==> config.mk <==
export PLATFORM = asap7
export DESIGN_NAME = pll_phase_step_arbiter
export DESIGN_NICKNAME = d
export VERILOG_FILES = /design/src/rtl/pll_phase_pkg.sv /design/src/rtl/pll_phase_rr_arb.sv /design/src/rtl/pll_phase_step_arbiter.sv
export SDC_FILE = /design/constraint.sdc
export NUM_CORES = 1
export LEC_CHECK = 0
export ABC_AREA = 1
export BUFFER_PORTS_ARGS = -buffer_cell BUFx4_ASAP7_75t_R
export CAP_MARGIN = 20
export CORE_ASPECT_RATIO = 0.7
export CORE_MARGIN = 0.5
export CORE_UTILIZATION = 37
export CORNER = BC
export CTS_CLUSTER_SIZE = 40
export DETAILED_ROUTE_END_ITERATION = 8
export PLACE_DENSITY_LB_ADDON = 0.15
export SETUP_SLACK_MARGIN = 10.0
export SLEW_MARGIN = 25
export SYNTH_ARGS = -nofsm -noshare
export SYNTH_HDL_FRONTEND = slang
export SYNTH_SLANG_ARGS = --single-unit
export TNS_END_PERCENT = 50
==> constraint.sdc <==
# times in ps, capacitances in fF
create_clock -name clk_i -period 370 [get_ports clk_i]
set_input_delay 18.5 -clock clk_i [delete_from_list [all_inputs] [get_ports clk_i]]
set_output_delay 18.5 -clock clk_i [all_outputs]
set_load 1 [all_outputs]
==> src/rtl/pll_phase_pkg.sv <==
// Shared types and widths for the PLL phase-step arbiter.
package pll_phase_pkg;

  localparam int CNTSEL_W       = 5;
  localparam int STEPS_W        = 3;
  localparam int MAX_CNTSEL_DEF = 8;

  typedef enum logic [2:0] {
    ST_IDLE      = 3'd0,
    ST_SETUP     = 3'd1,
    ST_PULSE     = 3'd2,
    ST_WAIT_LOW  = 3'd3,
    ST_WAIT_HIGH = 3'd4,
    ST_DONE      = 3'd5,
    ST_GAP       = 3'd6
  } state_t;

endpackage

==> src/rtl/pll_phase_rr_arb.sv <==
// Combinational round-robin pick: first requester at or after the pointer, wrapping.
module pll_phase_rr_arb #(
  parameter int N_REQ = 4,
  parameter int PTR_W = 2
) (
  input  logic [N_REQ-1:0] i_req,
  input  logic [PTR_W-1:0] i_ptr,
  output logic [N_REQ-1:0] o_grant,
  output logic [PTR_W-1:0] o_idx,
  output logic             o_valid
);

  int               w_pos;
  logic [PTR_W-1:0] w_j;

  always_comb begin
    o_grant = '0;
    o_idx   = '0;
    o_valid = 1'b0;
    w_pos   = 0;
    w_j     = '0;
    for (int k = 0; k < N_REQ; k++) begin
      w_pos = int'(i_ptr) + k;
      if (w_pos >= N_REQ) w_pos = w_pos - N_REQ;
      w_j = PTR_W'(w_pos);
      if (!o_valid && i_req[w_j]) begin
        o_valid      = 1'b1;
        o_grant[w_j] = 1'b1;
        o_idx        = w_j;
      end
    end
  end

endmodule

==> src/rtl/pll_phase_step_arbiter.sv <==
// Shares the PLL dynamic phase-shift port between N_REQ requesters, round-robin.
// Optional phase_done watchdog: define PLL_PHASE_TIMEOUT_EN.
module pll_phase_step_arbiter
  import pll_phase_pkg::*;
#(
  parameter int N_REQ          = 4,
  parameter int EN_CYCLES      = 2,
  parameter int MAX_CNTSEL     = MAX_CNTSEL_DEF,
  parameter int GAP_CYCLES     = 2,
  parameter int TIMEOUT_CYCLES = 1024
) (
  input  logic                      clk_i,
  input  logic                      rst_n_i,
  input  logic [N_REQ-1:0]          req_i,
  input  logic [CNTSEL_W*N_REQ-1:0] cntsel_i,
  input  logic [N_REQ-1:0]          updn_i,
  input  logic [STEPS_W*N_REQ-1:0]  steps_i,
  output logic [N_REQ-1:0]          ack_o,
  output logic [N_REQ-1:0]          err_o,
  output logic                      busy_o,
  input  logic                      pll_locked_i,
  output logic                      pll_phase_en_o,
  output logic                      pll_updn_o,
  output logic [CNTSEL_W-1:0]       pll_cntsel_o,
  output logic [STEPS_W-1:0]        pll_num_shifts_o,
  input  logic                      pll_phase_done_i
);

  localparam int               PTR_W    = (N_REQ > 1) ? $clog2(N_REQ) : 1;
  localparam int               CNT_W    = 16;
  localparam logic [CNT_W-1:0] EN_LOAD  = CNT_W'(EN_CYCLES - 1);
  localparam logic [CNT_W-1:0] GAP_LOAD = CNT_W'(GAP_CYCLES - 1);

  state_t               r_state;
  logic [PTR_W-1:0]     r_ptr;
  logic [N_REQ-1:0]     r_grant;
  logic [CNTSEL_W-1:0]  r_cntsel;
  logic [STEPS_W-1:0]   r_steps;
  logic                 r_updn;
  logic [CNT_W-1:0]     r_cnt;
  logic [N_REQ-1:0]     r_ack;
  logic [N_REQ-1:0]     r_err;
  logic                 r_lock_s1, r_lock_s2;
  logic                 r_done_s1, r_done_s2;

  logic [N_REQ-1:0]     w_grant;
  logic [PTR_W-1:0]     w_idx;
  logic                 w_valid;
  logic [PTR_W-1:0]     w_ptr_next;
  logic [CNTSEL_W-1:0]  w_sel_cntsel;
  logic [STEPS_W-1:0]   w_sel_steps;
  logic                 w_sel_updn;
  logic                 w_illegal;
  logic                 w_waiting;
  logic                 w_tmo_hit;
  logic                 w_abort;
  logic                 w_drive;

  pll_phase_rr_arb #(.N_REQ(N_REQ), .PTR_W(PTR_W)) u_arb (
    .i_req   (req_i),
    .i_ptr   (r_ptr),
    .o_grant (w_grant),
    .o_idx   (w_idx),
    .o_valid (w_valid)
  );

  always_comb begin
    w_sel_cntsel = '0;
    w_sel_steps  = '0;
    w_sel_updn   = 1'b0;
    for (int k = 0; k < N_REQ; k++) begin
      if (w_grant[k]) begin
        w_sel_cntsel = cntsel_i[k*CNTSEL_W +: CNTSEL_W];
        w_sel_steps  = steps_i[k*STEPS_W +: STEPS_W];
        w_sel_updn   = updn_i[k];
      end
    end
  end

  assign w_illegal  = (w_sel_steps == '0) || (int'(w_sel_cntsel) > MAX_CNTSEL);
  assign w_ptr_next = (int'(w_idx) >= N_REQ - 1) ? '0 : w_idx + 1'b1;
  assign w_waiting  = (r_state == ST_WAIT_LOW) || (r_state == ST_WAIT_HIGH);

`ifdef PLL_PHASE_TIMEOUT_EN
  localparam int TMO_W = $clog2(TIMEOUT_CYCLES + 1);
  logic [TMO_W-1:0] r_tmo;

  always_ff @(posedge clk_i) begin
    if (!rst_n_i)                      r_tmo <= '0;
    else if (r_state == ST_PULSE)      r_tmo <= TMO_W'(TIMEOUT_CYCLES - 1);
    else if (w_waiting && r_tmo != '0) r_tmo <= r_tmo - 1'b1;
  end

  assign w_tmo_hit = w_waiting && (r_tmo == '0);
`else
  // Never fires: the limit is non-negative and no watchdog is built.
  assign w_tmo_hit = (TIMEOUT_CYCLES < 0);
`endif

  // Lock loss while the PLL is being driven (or the watchdog) ends the transaction with err.
  assign w_abort = ((r_state == ST_PULSE) || w_waiting) && (!r_lock_s2 || w_tmo_hit);

  always_ff @(posedge clk_i) begin
    if (!rst_n_i) begin
      r_state   <= ST_IDLE;
      r_ptr     <= '0;
      r_grant   <= '0;
      r_cntsel  <= '0;
      r_steps   <= '0;
      r_updn    <= 1'b0;
      r_cnt     <= '0;
      r_ack     <= '0;
      r_err     <= '0;
      r_lock_s1 <= 1'b0;
      r_lock_s2 <= 1'b0;
      r_done_s1 <= 1'b0;
      r_done_s2 <= 1'b0;
    end else begin
      r_lock_s1 <= pll_locked_i;
      r_lock_s2 <= r_lock_s1;
      r_done_s1 <= pll_phase_done_i;
      r_done_s2 <= r_done_s1;
      r_ack     <= '0;
      r_err     <= '0;
      if (w_abort) begin
        r_ack   <= r_grant;
        r_err   <= r_grant;
        r_state <= ST_GAP;
        r_cnt   <= GAP_LOAD;
      end else begin
        case (r_state)
          ST_IDLE: begin
            if (r_lock_s2 && w_valid) begin
              r_grant  <= w_grant;
              r_cntsel <= w_sel_cntsel;
              r_steps  <= w_sel_steps;
              r_updn   <= w_sel_updn;
              r_ptr    <= w_ptr_next;
              if (w_illegal) begin
                r_ack   <= w_grant;
                r_err   <= w_grant;
                r_state <= ST_GAP;
                r_cnt   <= GAP_LOAD;
              end else begin
                r_state <= ST_SETUP;
              end
            end
          end
          ST_SETUP: begin
            r_state <= ST_PULSE;
            r_cnt   <= EN_LOAD;
          end
          ST_PULSE: begin
            if (r_cnt == '0) r_state <= ST_WAIT_LOW;
            else             r_cnt   <= r_cnt - 1'b1;
          end
          ST_WAIT_LOW: begin
            if (!r_done_s2) r_state <= ST_WAIT_HIGH;
          end
          ST_WAIT_HIGH: begin
            if (r_done_s2) begin
              r_state <= ST_DONE;
              r_ack   <= r_grant;
            end
          end
          ST_DONE: begin
            r_state <= ST_GAP;
            r_cnt   <= GAP_LOAD;
          end
          ST_GAP: begin
            if (r_cnt == '0) r_state <= ST_IDLE;
            else             r_cnt   <= r_cnt - 1'b1;
          end
          default: r_state <= ST_IDLE;
        endcase
      end
    end
  end

  assign w_drive = r_state inside {ST_SETUP, ST_PULSE, ST_WAIT_LOW, ST_WAIT_HIGH, ST_DONE};

  assign ack_o            = r_ack;
  assign err_o            = r_err;
  assign busy_o           = (r_state != ST_IDLE);
  assign pll_phase_en_o   = (r_state == ST_PULSE) && r_lock_s2;
  assign pll_updn_o       = w_drive && r_updn;
  assign pll_cntsel_o     = w_drive ? r_cntsel : '0;
  assign pll_num_shifts_o = w_drive ? r_steps  : '0;

endmodule

# After elaboration in Yosys (flattened, before gate mapping)
# Cells that the tools add are included.
[classes]
n_addsub = 9
magnitude_cmp = 14
n_eq_ne = 20
mux = 67
bitwise = 5
n_reduce_logical = 33
[op_table]
columns = ["operator", "count"]
rows = [
  ["$mux 16", 3],
  ["$pmux 16 s3", 1],
  ["$mux 4", 10],
  ["$mux 3", 12],
  ["$mux 5", 5],
  ["$ne 3x3->1 const B", 7],
  ["$pmux 3 s7", 1],
  ["$mux 2", 9],
  ["$mux 1", 17],
  ["$logic_not 16->1", 1],
  ["$sub 16x1->16 const B", 1],
  ["$ne 2x2->1 const B", 7],
  ["$lt 2x3->1 const B", 4],
  ["$or 4x4->4", 3],
  ["$logic_and 1x1->1", 11],
  ["$reduce_and 5->1", 2],
  ["$eq 3x3->1 const B", 3],
  ["$ge 3x3->1 const B", 3],
  ["$bmux 1 s2", 4],
  ["$demux 1 s2", 4],
  ["$ge 2x1->1 const B", 4],
  ["$pmux 4 s2", 1],
  ["$reduce_and 4->1", 2],
  ["$sub 2x1->2 const B", 4],
  ["other kinds (17)", 29],
]
[word_totals]
register_bits = 46
out_inout_bits = 19
elab_cells = 163

# Logic depth before layout (Yosys ltp)
# Gate-level depths: netlist of the first run.
[depth]
ltp_word = 24
mapped_depth = 21
ltp_nobuf = 19

# Hierarchy
# A second synthesis of the first run with hierarchy kept.
[hier_totals]
hier_cells = 455
area_unflattened_um2 = 52.430
[by_module_without_submodules]
columns = ["module", "instances", "cells_per_inst", "area_per_inst_um2", "seq_area_each_um2"]
rows = [
  ["pll_phase_step_arbiter", 1, 376, 43.725, 13.414],
  ["pll_phase_rr_arb", 1, 79, 8.704, 0.000],
]

# Worst setup path after synthesis of the first run
# No wires, ideal clock.
[synth_path]
kind = "reg2reg"
startpoint = "register r_ptr[0]"
endpoint = "register r_cnt[5]"
setup_time_ps = 11.6
arrival_ps = 341.8
t_required_ps = 358.4
setup_slack_ps = 16.6
path_stages_with_launch = 21
n_path_buf = 2
period_less_slack_ps = 353.4
path_cell_list = "DFFHQNx1 -> BUFx6f -> XOR2x2 -> INVx4 -> NAND2x2 -> NAND2x2 -> INVx2 -> OAI21x1 -> NAND2x2 -> NOR2x2 -> NOR2x2 -> INVx3 -> NAND2x1 -> NAND3x1 -> OAI21x1 -> NAND2x2 -> OAI21x1 -> INVx4 -> BUFx12f -> NAND2x2 -> AOI21x1"
[synth_between]
elab_chain_cells = 22
elab_cells_between_ends = 75
classes_between = "add/sub: 7; order compare: 13; eq/ne: 2; mux: 36; bitwise: 3; reduce/logical: 14"
[synth_lines]
columns = ["item", "line", "source"]
rows = [
  ["from (decl)", "pll_phase_step_arbiter.sv:35", "logic [PTR_W-1:0] r_ptr;"],
  ["from (signal assigned)", "pll_phase_step_arbiter.sv:138", "r_ptr <= w_ptr_next;"],
  ["branches (longest 21 deep; another with $add 2x1->3)", "--", ""],
  ["$reduce_and 4->1 (no source line) (*)", "--", ""],
  ["to (signal assigned)", "pll_phase_step_arbiter.sv:155", "else r_cnt <= r_cnt - 1'b1;"],
  ["to (signal assigned)", "pll_phase_step_arbiter.sv:172", "else r_cnt <= r_cnt - 1'b1;"],
  ["to (decl)", "pll_phase_step_arbiter.sv:40", "logic [CNT_W-1:0] r_cnt;"],
]
# Mark *: on every way between the ends. The select of a mux whose other input is x is not followed.
# A chain may end at the register's enable or synchronous reset.

# Worst setup path after layout of the first run
[layout_path]
startpoint = "register r_ptr[0]"
endpoint = "register r_cnt[0]"
[layout_between]
elab_chain_cells = 22
elab_cells_between_ends = 75
classes_between = "add/sub: 7; order compare: 13; eq/ne: 2; mux: 36; bitwise: 3; reduce/logical: 14"
[layout_lines]
columns = ["item"]
rows = [
  ["branches (longest 21 deep; another with $add 2x1->3)"],
  ["$reduce_and 4->1 (no source line) (*)"],
]
# Marked as above.

==> metrics.txt, run 1 <==
outcome finished clean; post-layout utilization of the core 46.42%; Synth cell types 32; most common library cell in the layout ignoring fill and taps NAND2x1; drt drc 0; worst slew margin relative to its limit 62.03%; CP bufs+invs 4; routed length per instance 1.695 um; Syn Area/Cell 0.1167 um2; worst min path class in2reg; vias in the first global route approximately 3,600; Final setup viols 0; maximum clock frequency 2.857 GHz; relative area change from synthesis to final layout 22.70%; Worst Hold Margin between 2 and 2.5 ps; Crit path largest cell delay a little over 40 ps; netlist area before placement 51.83 um2; required time at the endpoint of the critical path 403 ps; max cap viols 0; HPWL reported at the end of detailed placement 795.7 um; Final Max Tran Viols 0; top cell type by total area after synthesis DFFHQNx1; count of clock tree sinks 46; register-to-register setup slack between 15 and 20 ps; Final Critical Period ~350 ps; sink of the worst hold path r_ptr[1]; first-pass GRT wire length ~1.7 mm; post-layout instance count excluding filler cells 606; overall die area 165.1 um2; area after detailed placement 59.79 um2; worst reg2reg path endpoint r_cnt[0]; worst vdd ir 4.522 mV; clock-pin slew on the worst setup and hold paths 22 ps; RSZ-0062 raised after global routing true; number of cells traversed by the worst register-to-register path 18; post-route clock skew 3.401 ps; antenna diode count 0; final worst path period share between 90 and 100%; overall power after layout 1.170 mW; depth of the CTS H-tree 2; via-per-instance ratio 6.394; leading post-synthesis cells by cell area DFFHQNx1 (26%), NAND2x1 (12%), AOI21x1 (11%), NOR2x1 (8.9%), OAI21x1 (5.0%); area of the core 137.0 um2; launch instance of the worst min-delay path rst_n_i; slowest CP cell DFFHQNx1; post-route design area 63.60 um2; Mapped Cells between 400 and 500; Setup crit end kind flip-flop; number of warnings issued by yosys 1; clock tree from TritonCTS built; Die Y 10.90 um; maximum fanout along the worst path 8; type of the worst setup path reg2reg; total via count after detailed routing 3,875; count of cells along the worst hold path 2; share of post-route cells with drive strength above 1 34.83%; Final Hold Fails 0; number of CTS-inserted buffers 5; crit-path cells BUFx6f, XOR2x2, INVx4, NOR2x2, OAI21x1, OAI21x1, NAND2x2, NOR2x2, NOR2x1, INVx2, NAND2x1, NAND3x1, OAI21x1, NAND2x2, OAI21x1, BUFx6f, AOI21x1, AOI21x1; source-to-sink clock delay at the later pin of the worst-skew pair 44 ps; highest-count cells in the layout ignoring fill and taps NAND2x1 (69), BUFx4 (67), INVx1 (57); clock tree root driver cell BUFx4; number of DRC markers after the initial detailed-route iteration 73; portion of synthesized cell area occupied by the leading cell type 25.88%; total number of nets in the final design between 500 and 600; die width 15.15 um; leakage power 42.22 nW; largest net degree at the start of global routing 19; Antenna Violating Nets Remaining 0; count of buffers from port buffering 62; worst path arrival time 383 ps; Routability Congestion between 0.5 and 0.6; net count of the mapped netlist 488; maximum buffer depth of the clock tree 2; total routing usage reported by global routing 7.912%; effective utilization at floorplan 37.84%; number of detailed-routing iterations run before antenna repair 5; register area share after synthesis between 20% and 30%; slew at the pin with the worst max-slew slack ~120 ps; aggregate global routing overflow 0; startpoint type of the worst setup path flip-flop; cell mode on critical path OAI21x1; critical register-to-register path startpoint r_ptr[0]; Synth Register Bits 46; IO Count 63; Cell Rows 36; power density cells 18,400 mW/mm2; top cell family by delay on the critical path compound AO/OA/AOI/OAI gates; Routed Wire Length approximately 1 mm; DP Cell Count 573
## per-layer routing
layer | track usage, % | wire, um | vias up
M7 | 0 | 0 | -
M6 | 0 | 0 | 0
M5 | 1.319 | 18 | 0
M4 | 2.170 | 84 | 36
M3 | 13.21 | 431 | 179
M2 | 22.12 | 492 | 2049
M1 | - | - | 1611
## metrics by stage
stage	setup TNS, ps	setup slack [ps]
5_1_grt	0	6.320
3_3_place_gp	0	2.959
3_5_place_dp	-0.7832	-0.7832
2_1_floorplan	0	16.59
4_1_cts	0	12.03
6_report	0	19.93
## sequential cells by signal (all words and copies together), names as in the netlist
signal / flops
ack_o: 4
err_o: 4
r_cnt: 16
r_cntsel: 5
r_done_s1: 1
r_done_s2: 1
r_grant: 4
r_lock_s1: 1
r_lock_s2: 1
r_ptr: 2
r_state: 3
r_steps: 3
r_updn: 1
## synthesized netlist by cell type
cell type	instances
NAND2x2	17
AND5x1	1
NAND3x1	8
OAI22x1	1
INVx2	3
INVx4	2
NOR3x1	7
INVx1	57
INVx3	2
AOI211x1	2
OA21x2	17
AND2x2	17
AND3x1	9
BUFx2	8
NAND2x1	73
AOI22x1	3
AO32x1	4
BUFx12f	1
OAI21x1	22
AO21x1	16
DFFHQNx1	46
AO22x1	3
AOI21x1	47
BUFx3	1
NOR2x2	8
NOR2x1	53
INVx5	1
BUFx6f	2
BUFx4f	1
XOR2x2	2
OA211x2	8
AO221x1	2
## logic make-up after synthesis
| group | share of synthesized area [%] |
|---|---|
| and+or+nand+nor | 37.55 |
| AOI/OAI and AO/OA | 27.40 |
| buffers and inverters | 8.551 |
| DFF | 25.88 |
| xor gates and xnor gates | 0.6188 |
## worst max-delay path by stage
stage | cells after the start | slack (ps) | start | endpoint
finish | 18 | 20 | r_ptr[0] | r_cnt[0]
floorplan | 20 | 17 | r_ptr[0] | r_cnt[5]
global route | 18 | 6 | r_ptr[0] | r_cnt[11]
detailed placement | 19 | -0.8 | r_ptr[0] | r_cnt[0]
CTS | 19 | 12 | r_ptr[0] | r_cnt[12]
global placement | 18 | 3 | r_ptr[0] | r_cnt[3]
## report_power, final
group,leakage (nW),internal (mW),switching (mW)
sequential,7.54,0.234,0.0295
combinational,34.0,0.292,0.492
clock,0.734,0.0565,0.0671
## area by class of cell
class                           count  area, um2
Clock inverter                      1     0.1021
Inverter                           65      3.106
Tap cell                           72      2.100
Sequential cell                    46      13.41
Timing Repair Buffer               94      9.564
Multi-Input combinational cell    320      34.41
Timing Repair inverter              1    0.08748
Clock buffer                        7     0.8165
Fill cell                         743      73.40
## timing repair
action,4_1_cts,5_1_grt
hold buffers,2,2
pin swaps,7,35
resized for setup,7,6
setup buffers,9,10
gates cloned,2,0
hold endpoints to repair,2,2
endpoints found under the setup margin,15,16
No activity file was read; power rests on OpenSTA's default activity.
==> run 2, diff against run 1 <==
--- a/config.mk
+++ b/config.mk
@@ -14,6 +14,7 @@
 export CORNER = BC
 export CTS_CLUSTER_SIZE = 40
 export DETAILED_ROUTE_END_ITERATION = 8
+export MAX_ROUTING_LAYER = M5
 export PLACE_DENSITY_LB_ADDON = 0.15
 export SETUP_SLACK_MARGIN = 10.0
 export SLEW_MARGIN = 25
==> metrics.txt, run 2 (same netlist as run 1, synthesis figures left out) <==
outcome finished clean; total number of nets in the final design 583; worst min path class in2reg; antenna diode count 0; Final setup viols 0; slew at the pin with the worst max-slew slack 121.7 ps; Most flops, register r_cnt; Crit path largest cell delay 44 ps; CP bufs+invs 6; Final Max Tran Viols 0; Cell Rows 36; count of clock tree sinks 46; startpoint type of the worst setup path flip-flop; crit-path cells BUFx6f, XOR2x2, BUFx3, NOR2x1, OAI21x1, NAND2x2, BUFx6f, BUFx3, AOI21x1, NOR3x1, NOR2x1, NAND2x1, NOR2x1, AOI21x1, NAND2x2, OAI21x1, BUFx3, INVx5, NAND2x1, AOI21x1; Filler Cells Inserted about 710; die width 15.15 um; Antenna Violating Nets Remaining 0; power density cells 18,750 mW/mm2; number of DRC markers after the initial detailed-route iteration 91; overall die area between 150 and 200 um2; total routing usage reported by global routing 9.935%; Routed Wire Length 1.043 mm; maximum fanout along the worst path 8; depth of the CTS H-tree 2; RSZ-0062 raised after global routing false; final worst path period share 94.40%; clock tree root driver cell BUFx4; Setup crit end kind flip-flop; DP Cell Count 573; count of buffers from port buffering 62; routed length per instance roughly 1.7 um; max cap viols 0; most common library cell in the layout ignoring fill and taps NAND2x1; maximum buffer depth of the clock tree 2; post-layout instance count excluding filler cells 612; largest net degree at the start of global routing 19; slowest CP cell DFFHQNx1; source-to-sink clock delay at the later pin of the worst-skew pair 44 ps; worst path arrival time 381 ps; drt drc 0; post-route clock skew 3.048 ps; share of post-route cells with drive strength above 1 35.19%; sum of negative setup slack 0 ps; highest-count cells in the layout ignoring fill and taps NAND2x1 (71), BUFx4 (67), INVx1 (57); number of detailed-routing iterations run before antenna repair 2; clock tree from TritonCTS built; Routability Congestion 0.5976; critical register-to-register path startpoint r_ptr[0]; worst vdd ir 4.757 mV; aggregate global routing overflow 0; flip-flop count of the largest register after layout 16; first-pass GRT wire length between 1.5 and 2 mm; number of CTS-inserted buffers 5; IO Count 63; via-per-instance ratio approximately 6.4; vias in the first global route 3,586; required time at the endpoint of the critical path between 400 and 500 ps; effective utilization at floorplan 37.84%; worst slew margin relative to its limit 61.98%; HPWL reported at the end of detailed placement 789.4 um; area of the core 137.0 um2; top cell family by delay on the critical path buffers and inverters; Final Hold Fails 0; relative area change from synthesis to final layout 23.71%; total via count after detailed routing slightly below 4,000; type of the worst setup path reg2reg; biggest registers after layout r_cnt x16, r_cntsel x5; leakage power approximately 43 nW; launch instance of the worst min-delay path pll_phase_done_i; Final Critical Period around 350 ps; maximum clock frequency 2.863 GHz; Setup crit start r_ptr[0]; clock-pin slew on the worst setup and hold paths just under 20 ps; Die Y around 11 um
[run 2: changes by cell type in the layout (fill, tap and decap cells not counted)]
cell / before / now
BUFx6f: 8 / 7
BUFx3: 19 / 26
NAND2x1: 69 / 71
INVx5: 3 / 2
BUFx24: 0 / 1
NAND2x2: 21 / 19
BUFx12: 1 / 0
INVx3: 2 / 3
[run 2: area by class of cell]
type	instances	area, um2	share of cell area, %
clock buffers	7	1.021	1.592
clock inverters	1	0.07290	0.1137
inverters	65	3.106	4.843
multi-input cells	320	34.29	53.48
flip-flops and latches	46	13.41	20.92
well taps	72	2.100	3.274
repair buffers	100	10.03	15.64
repair inverters	1	0.08748	0.1364
[run 2: worst min-delay path, delay by kind of cell]
kind	cells	cell delay, ps
buf+inv	2	27
simple gates	1	13
[run 2: worst paths after layout]
check / end / slack [ps] / cells after the start
max reg2reg: r_cnt[0] / 21 / 20
min: r_done_s1 / 2 / 3
min reg2reg: r_done_s2 / 33 / 1
max: r_cnt[0] / 21 / 20
[run 2: stage by stage]
step / total power, mW / hold WS [ps] / utilization (%) / cell area, um2 / worst slack (ps)
CTS: 1.170 / 1.036 / 45.09 / 61.78 / 11.70
global route: 1.251 / 0.1216 / 46.81 / 64.12 / 8.026
detailed placement: 1.002 / 33.14 / 43.65 / 59.79 / 0.3179
finish: 1.202 / 1.819 / 46.81 / 64.12 / 20.72
floorplan: 0.9289 / 20.65 / - / 51.83 / 16.59
global placement: 0.9989 / 32.98 / 43.65 / 59.79 / 2.308
[run 2: metal layers]
layer  part of all wire (%)  global-route usage (%)  vias to the layer above  routed length, um
M3                       42                   12.71                      167                439
M6                        0                       -                        0                  0
M5                      2.1                   1.667                        0                 22
M7                        0                       -                        -                  0
M2                       49                   21.11                     2066                509
M4                      6.9                   2.170                       36                 72
M1                        -                       -                     1623                  -
[run 2: what timing repair did]
| action | 4_1_cts | 5_1_grt |
|---|---|---|
| gates cloned | 1 | 2 |
| gates resized for setup | 3 | 6 |
| setup endpoints to repair | 15 | 16 |
| pin swaps | 6 | 17 |
| hold endpoints to repair | 2 | 1 |
| hold buffers | 2 | 1 |
| setup buffers | 6 | 19 |
[run 2: power breakdown]
part | internal (mW) | switching, mW | total (mW)
registers | 0.234 | 0.0295 | 0.263
clock network | 0.0733 | 0.0663 | 0.140
logic | 0.306 | 0.494 | 0.799
==> run 3, diff against run 2 <==
==> constraint.sdc (replaced) <==
# times in ps, capacitances in fF
create_clock -name clk_i -period 290 [get_ports clk_i]
set_input_delay 14.5 -clock clk_i [delete_from_list [all_inputs] [get_ports clk_i]]
set_output_delay 14.5 -clock clk_i [all_outputs]
set_load 1 [all_outputs]
==> metrics.txt, run 3 (same netlist as run 1, synthesis figures left out) <==
Final Critical Period 338.4 ps; Routability Congestion 0.5702; type of the worst setup path reg2reg; source-to-sink clock delay at the later pin of the worst-skew pair 44 ps; Die Y ~11 um; overall die area ~170 um2; required time at the endpoint of the critical path 322 ps; flip-flop count of the largest register after layout 16; maximum buffer depth of the clock tree 2; RSZ-0062 raised after global routing true; area of the core 137.0 um2; CP bufs+invs 3; Final Hold Fails 0; IO Count 63; worst slew margin relative to its limit 61.02%; Antenna Violating Nets Remaining 0; count of buffers from port buffering 62; Most flops, register r_cnt; HPWL reported at the end of detailed placement between 800 and 900 um; worst-case setup margin in the final layout -48.36 ps; Worst Hold Margin 5.907 ps; top cell family by delay on the critical path compound AO/OA/AOI/OAI gates; worst path arrival time 371 ps; DP Cell Count 622; most common library cell in the layout ignoring fill and taps NAND2x1; power density cells 24,190 mW/mm2; aggregate global routing overflow 0; Setup crit end kind flip-flop; worst vdd ir about 6.4 mV; violated checks setup timing; largest net degree at the start of global routing 19; crit-path cells BUFx6f, XOR2x2, BUFx3, OAI21x1, AOI21x1, NAND3x1, NAND2x1, OA21x2, NOR2x1, NAND2x1, NOR2x1, AOI21x1, NAND2x2, OAI21x1, BUFx6f, NAND2x1, AOI21x1; clock tree root driver cell BUFx4; routed length per instance 1.595 um; startpoint type of the worst setup path flip-flop; clock-pin slew on the worst setup and hold paths 24 ps; Filler Cells Inserted 749; total routing usage reported by global routing between 10% and 20%; slew at the pin with the worst max-slew slack between 100 and 150 ps; highest-count cells in the layout ignoring fill and taps NAND2x1 (69), BUFx4 (67), BUFx3 (58); Crit path largest cell delay 41 ps; maximum clock frequency 2.955 GHz; number of DRC markers after the initial detailed-route iteration 78; total via count after detailed routing ~4,000; number of CTS-inserted buffers 5; total number of nets in the final design 615; leakage power ~46 nW; Final Max Tran Viols 0; via-per-instance ratio 6.081; relative area change from synthesis to final layout 29.93%; worst min path class in2reg; antenna diode count 0; number of detailed-routing iterations run before antenna repair 2; effective utilization at floorplan 37.84%; post-layout instance count excluding filler cells 644; outcome finished with violations; count of clock tree sinks 46; Final setup viols 27; first-pass GRT wire length 1.702 mm; Cell Rows 36; post-layout utilization of the core 49.16%; worst setup slack after placement -46.24 ps; share of post-route cells with drive strength above 1 39.86%; biggest registers after layout r_cnt x16, r_cntsel x5; Routed Wire Length 1.027 mm; slowest CP cell DFFHQNx1; final worst path period share 116.7%; vias in the first global route between 3,000 and 4,000; maximum fanout along the worst path 16; die width 15.15 um; post-route clock skew about 2.9 ps; drt drc 0; sum of negative setup slack -1002 ps; clock tree from TritonCTS built; max cap viols 0; depth of the CTS H-tree 2
run 3: changes by cell type in the layout (fill, tap and decap cells not counted), sizes merged:
cell | before | now
BUF | 107 | 139
run 3: metrics by stage:
step	power (mW)	area [um2]
final	1.629	67.35
after global routing	1.691	67.35
after floorplan	1.185	51.83
after CTS	1.577	65.95
after global placement	1.386	64.31
after detailed placement	1.392	64.31
run 3: report_power, final:
part,internal [mW],total (mW),switching (mW)
Combinational,0.460,1.11,0.649
Clock,0.0937,0.186,0.0927
Sequential,0.299,0.334,0.0344
Total,0.853,1.63,0.776
run 3: worst reg2reg max path, delay by kind of cell (launching register included):
kind | cells | stage delay, ps
AO/OA/AOI/OAI | 6 | 92
buffers and inverters | 3 | 61
flip-flops | 1 | 41
XOR/XNOR | 1 | 37
AND/OR/NAND/NOR | 7 | 95
run 3: layer usage:
layer | global-route usage, % | wire length (um)
M7 | - | 0
M6 | - | 0
M5 | 1.468 | 23
M4 | 2.097 | 53
M3 | 14.00 | 459
M2 | 20.59 | 490
run 3: layout make-up:
class / count / area (um2) / area share, %
Clock buffer: 6 / 0.9477 / 1.407
Clock inverter: 2 / 0.2187 / 0.3247
Inverter: 65 / 3.120 / 4.633
Multi-Input combinational cell: 320 / 34.35 / 51.01
Sequential cell: 46 / 13.44 / 19.96
Tap cell: 72 / 2.100 / 3.118
Timing Repair Buffer: 133 / 13.17 / 19.55
run 3: repair_timing:
action	CTS	global route
pin swaps	2	25
hold buffers	5	0
gates resized for setup	1	14
setup buffers	1	8
setup endpoints to repair	27	38
endpoints found under the hold margin	5	0
run 3: path summary, 6_finish.rpt:
check,start,to,slack (ps),depth (start not counted)
worst min register to register,r_lock_s1,r_lock_s2,33,1
worst max register to register,r_ptr[0],r_cnt[13],-48,17
worst min-delay path,updn_i[3],r_updn,6,3
worst max-delay path,r_ptr[0],r_cnt[13],-48,17
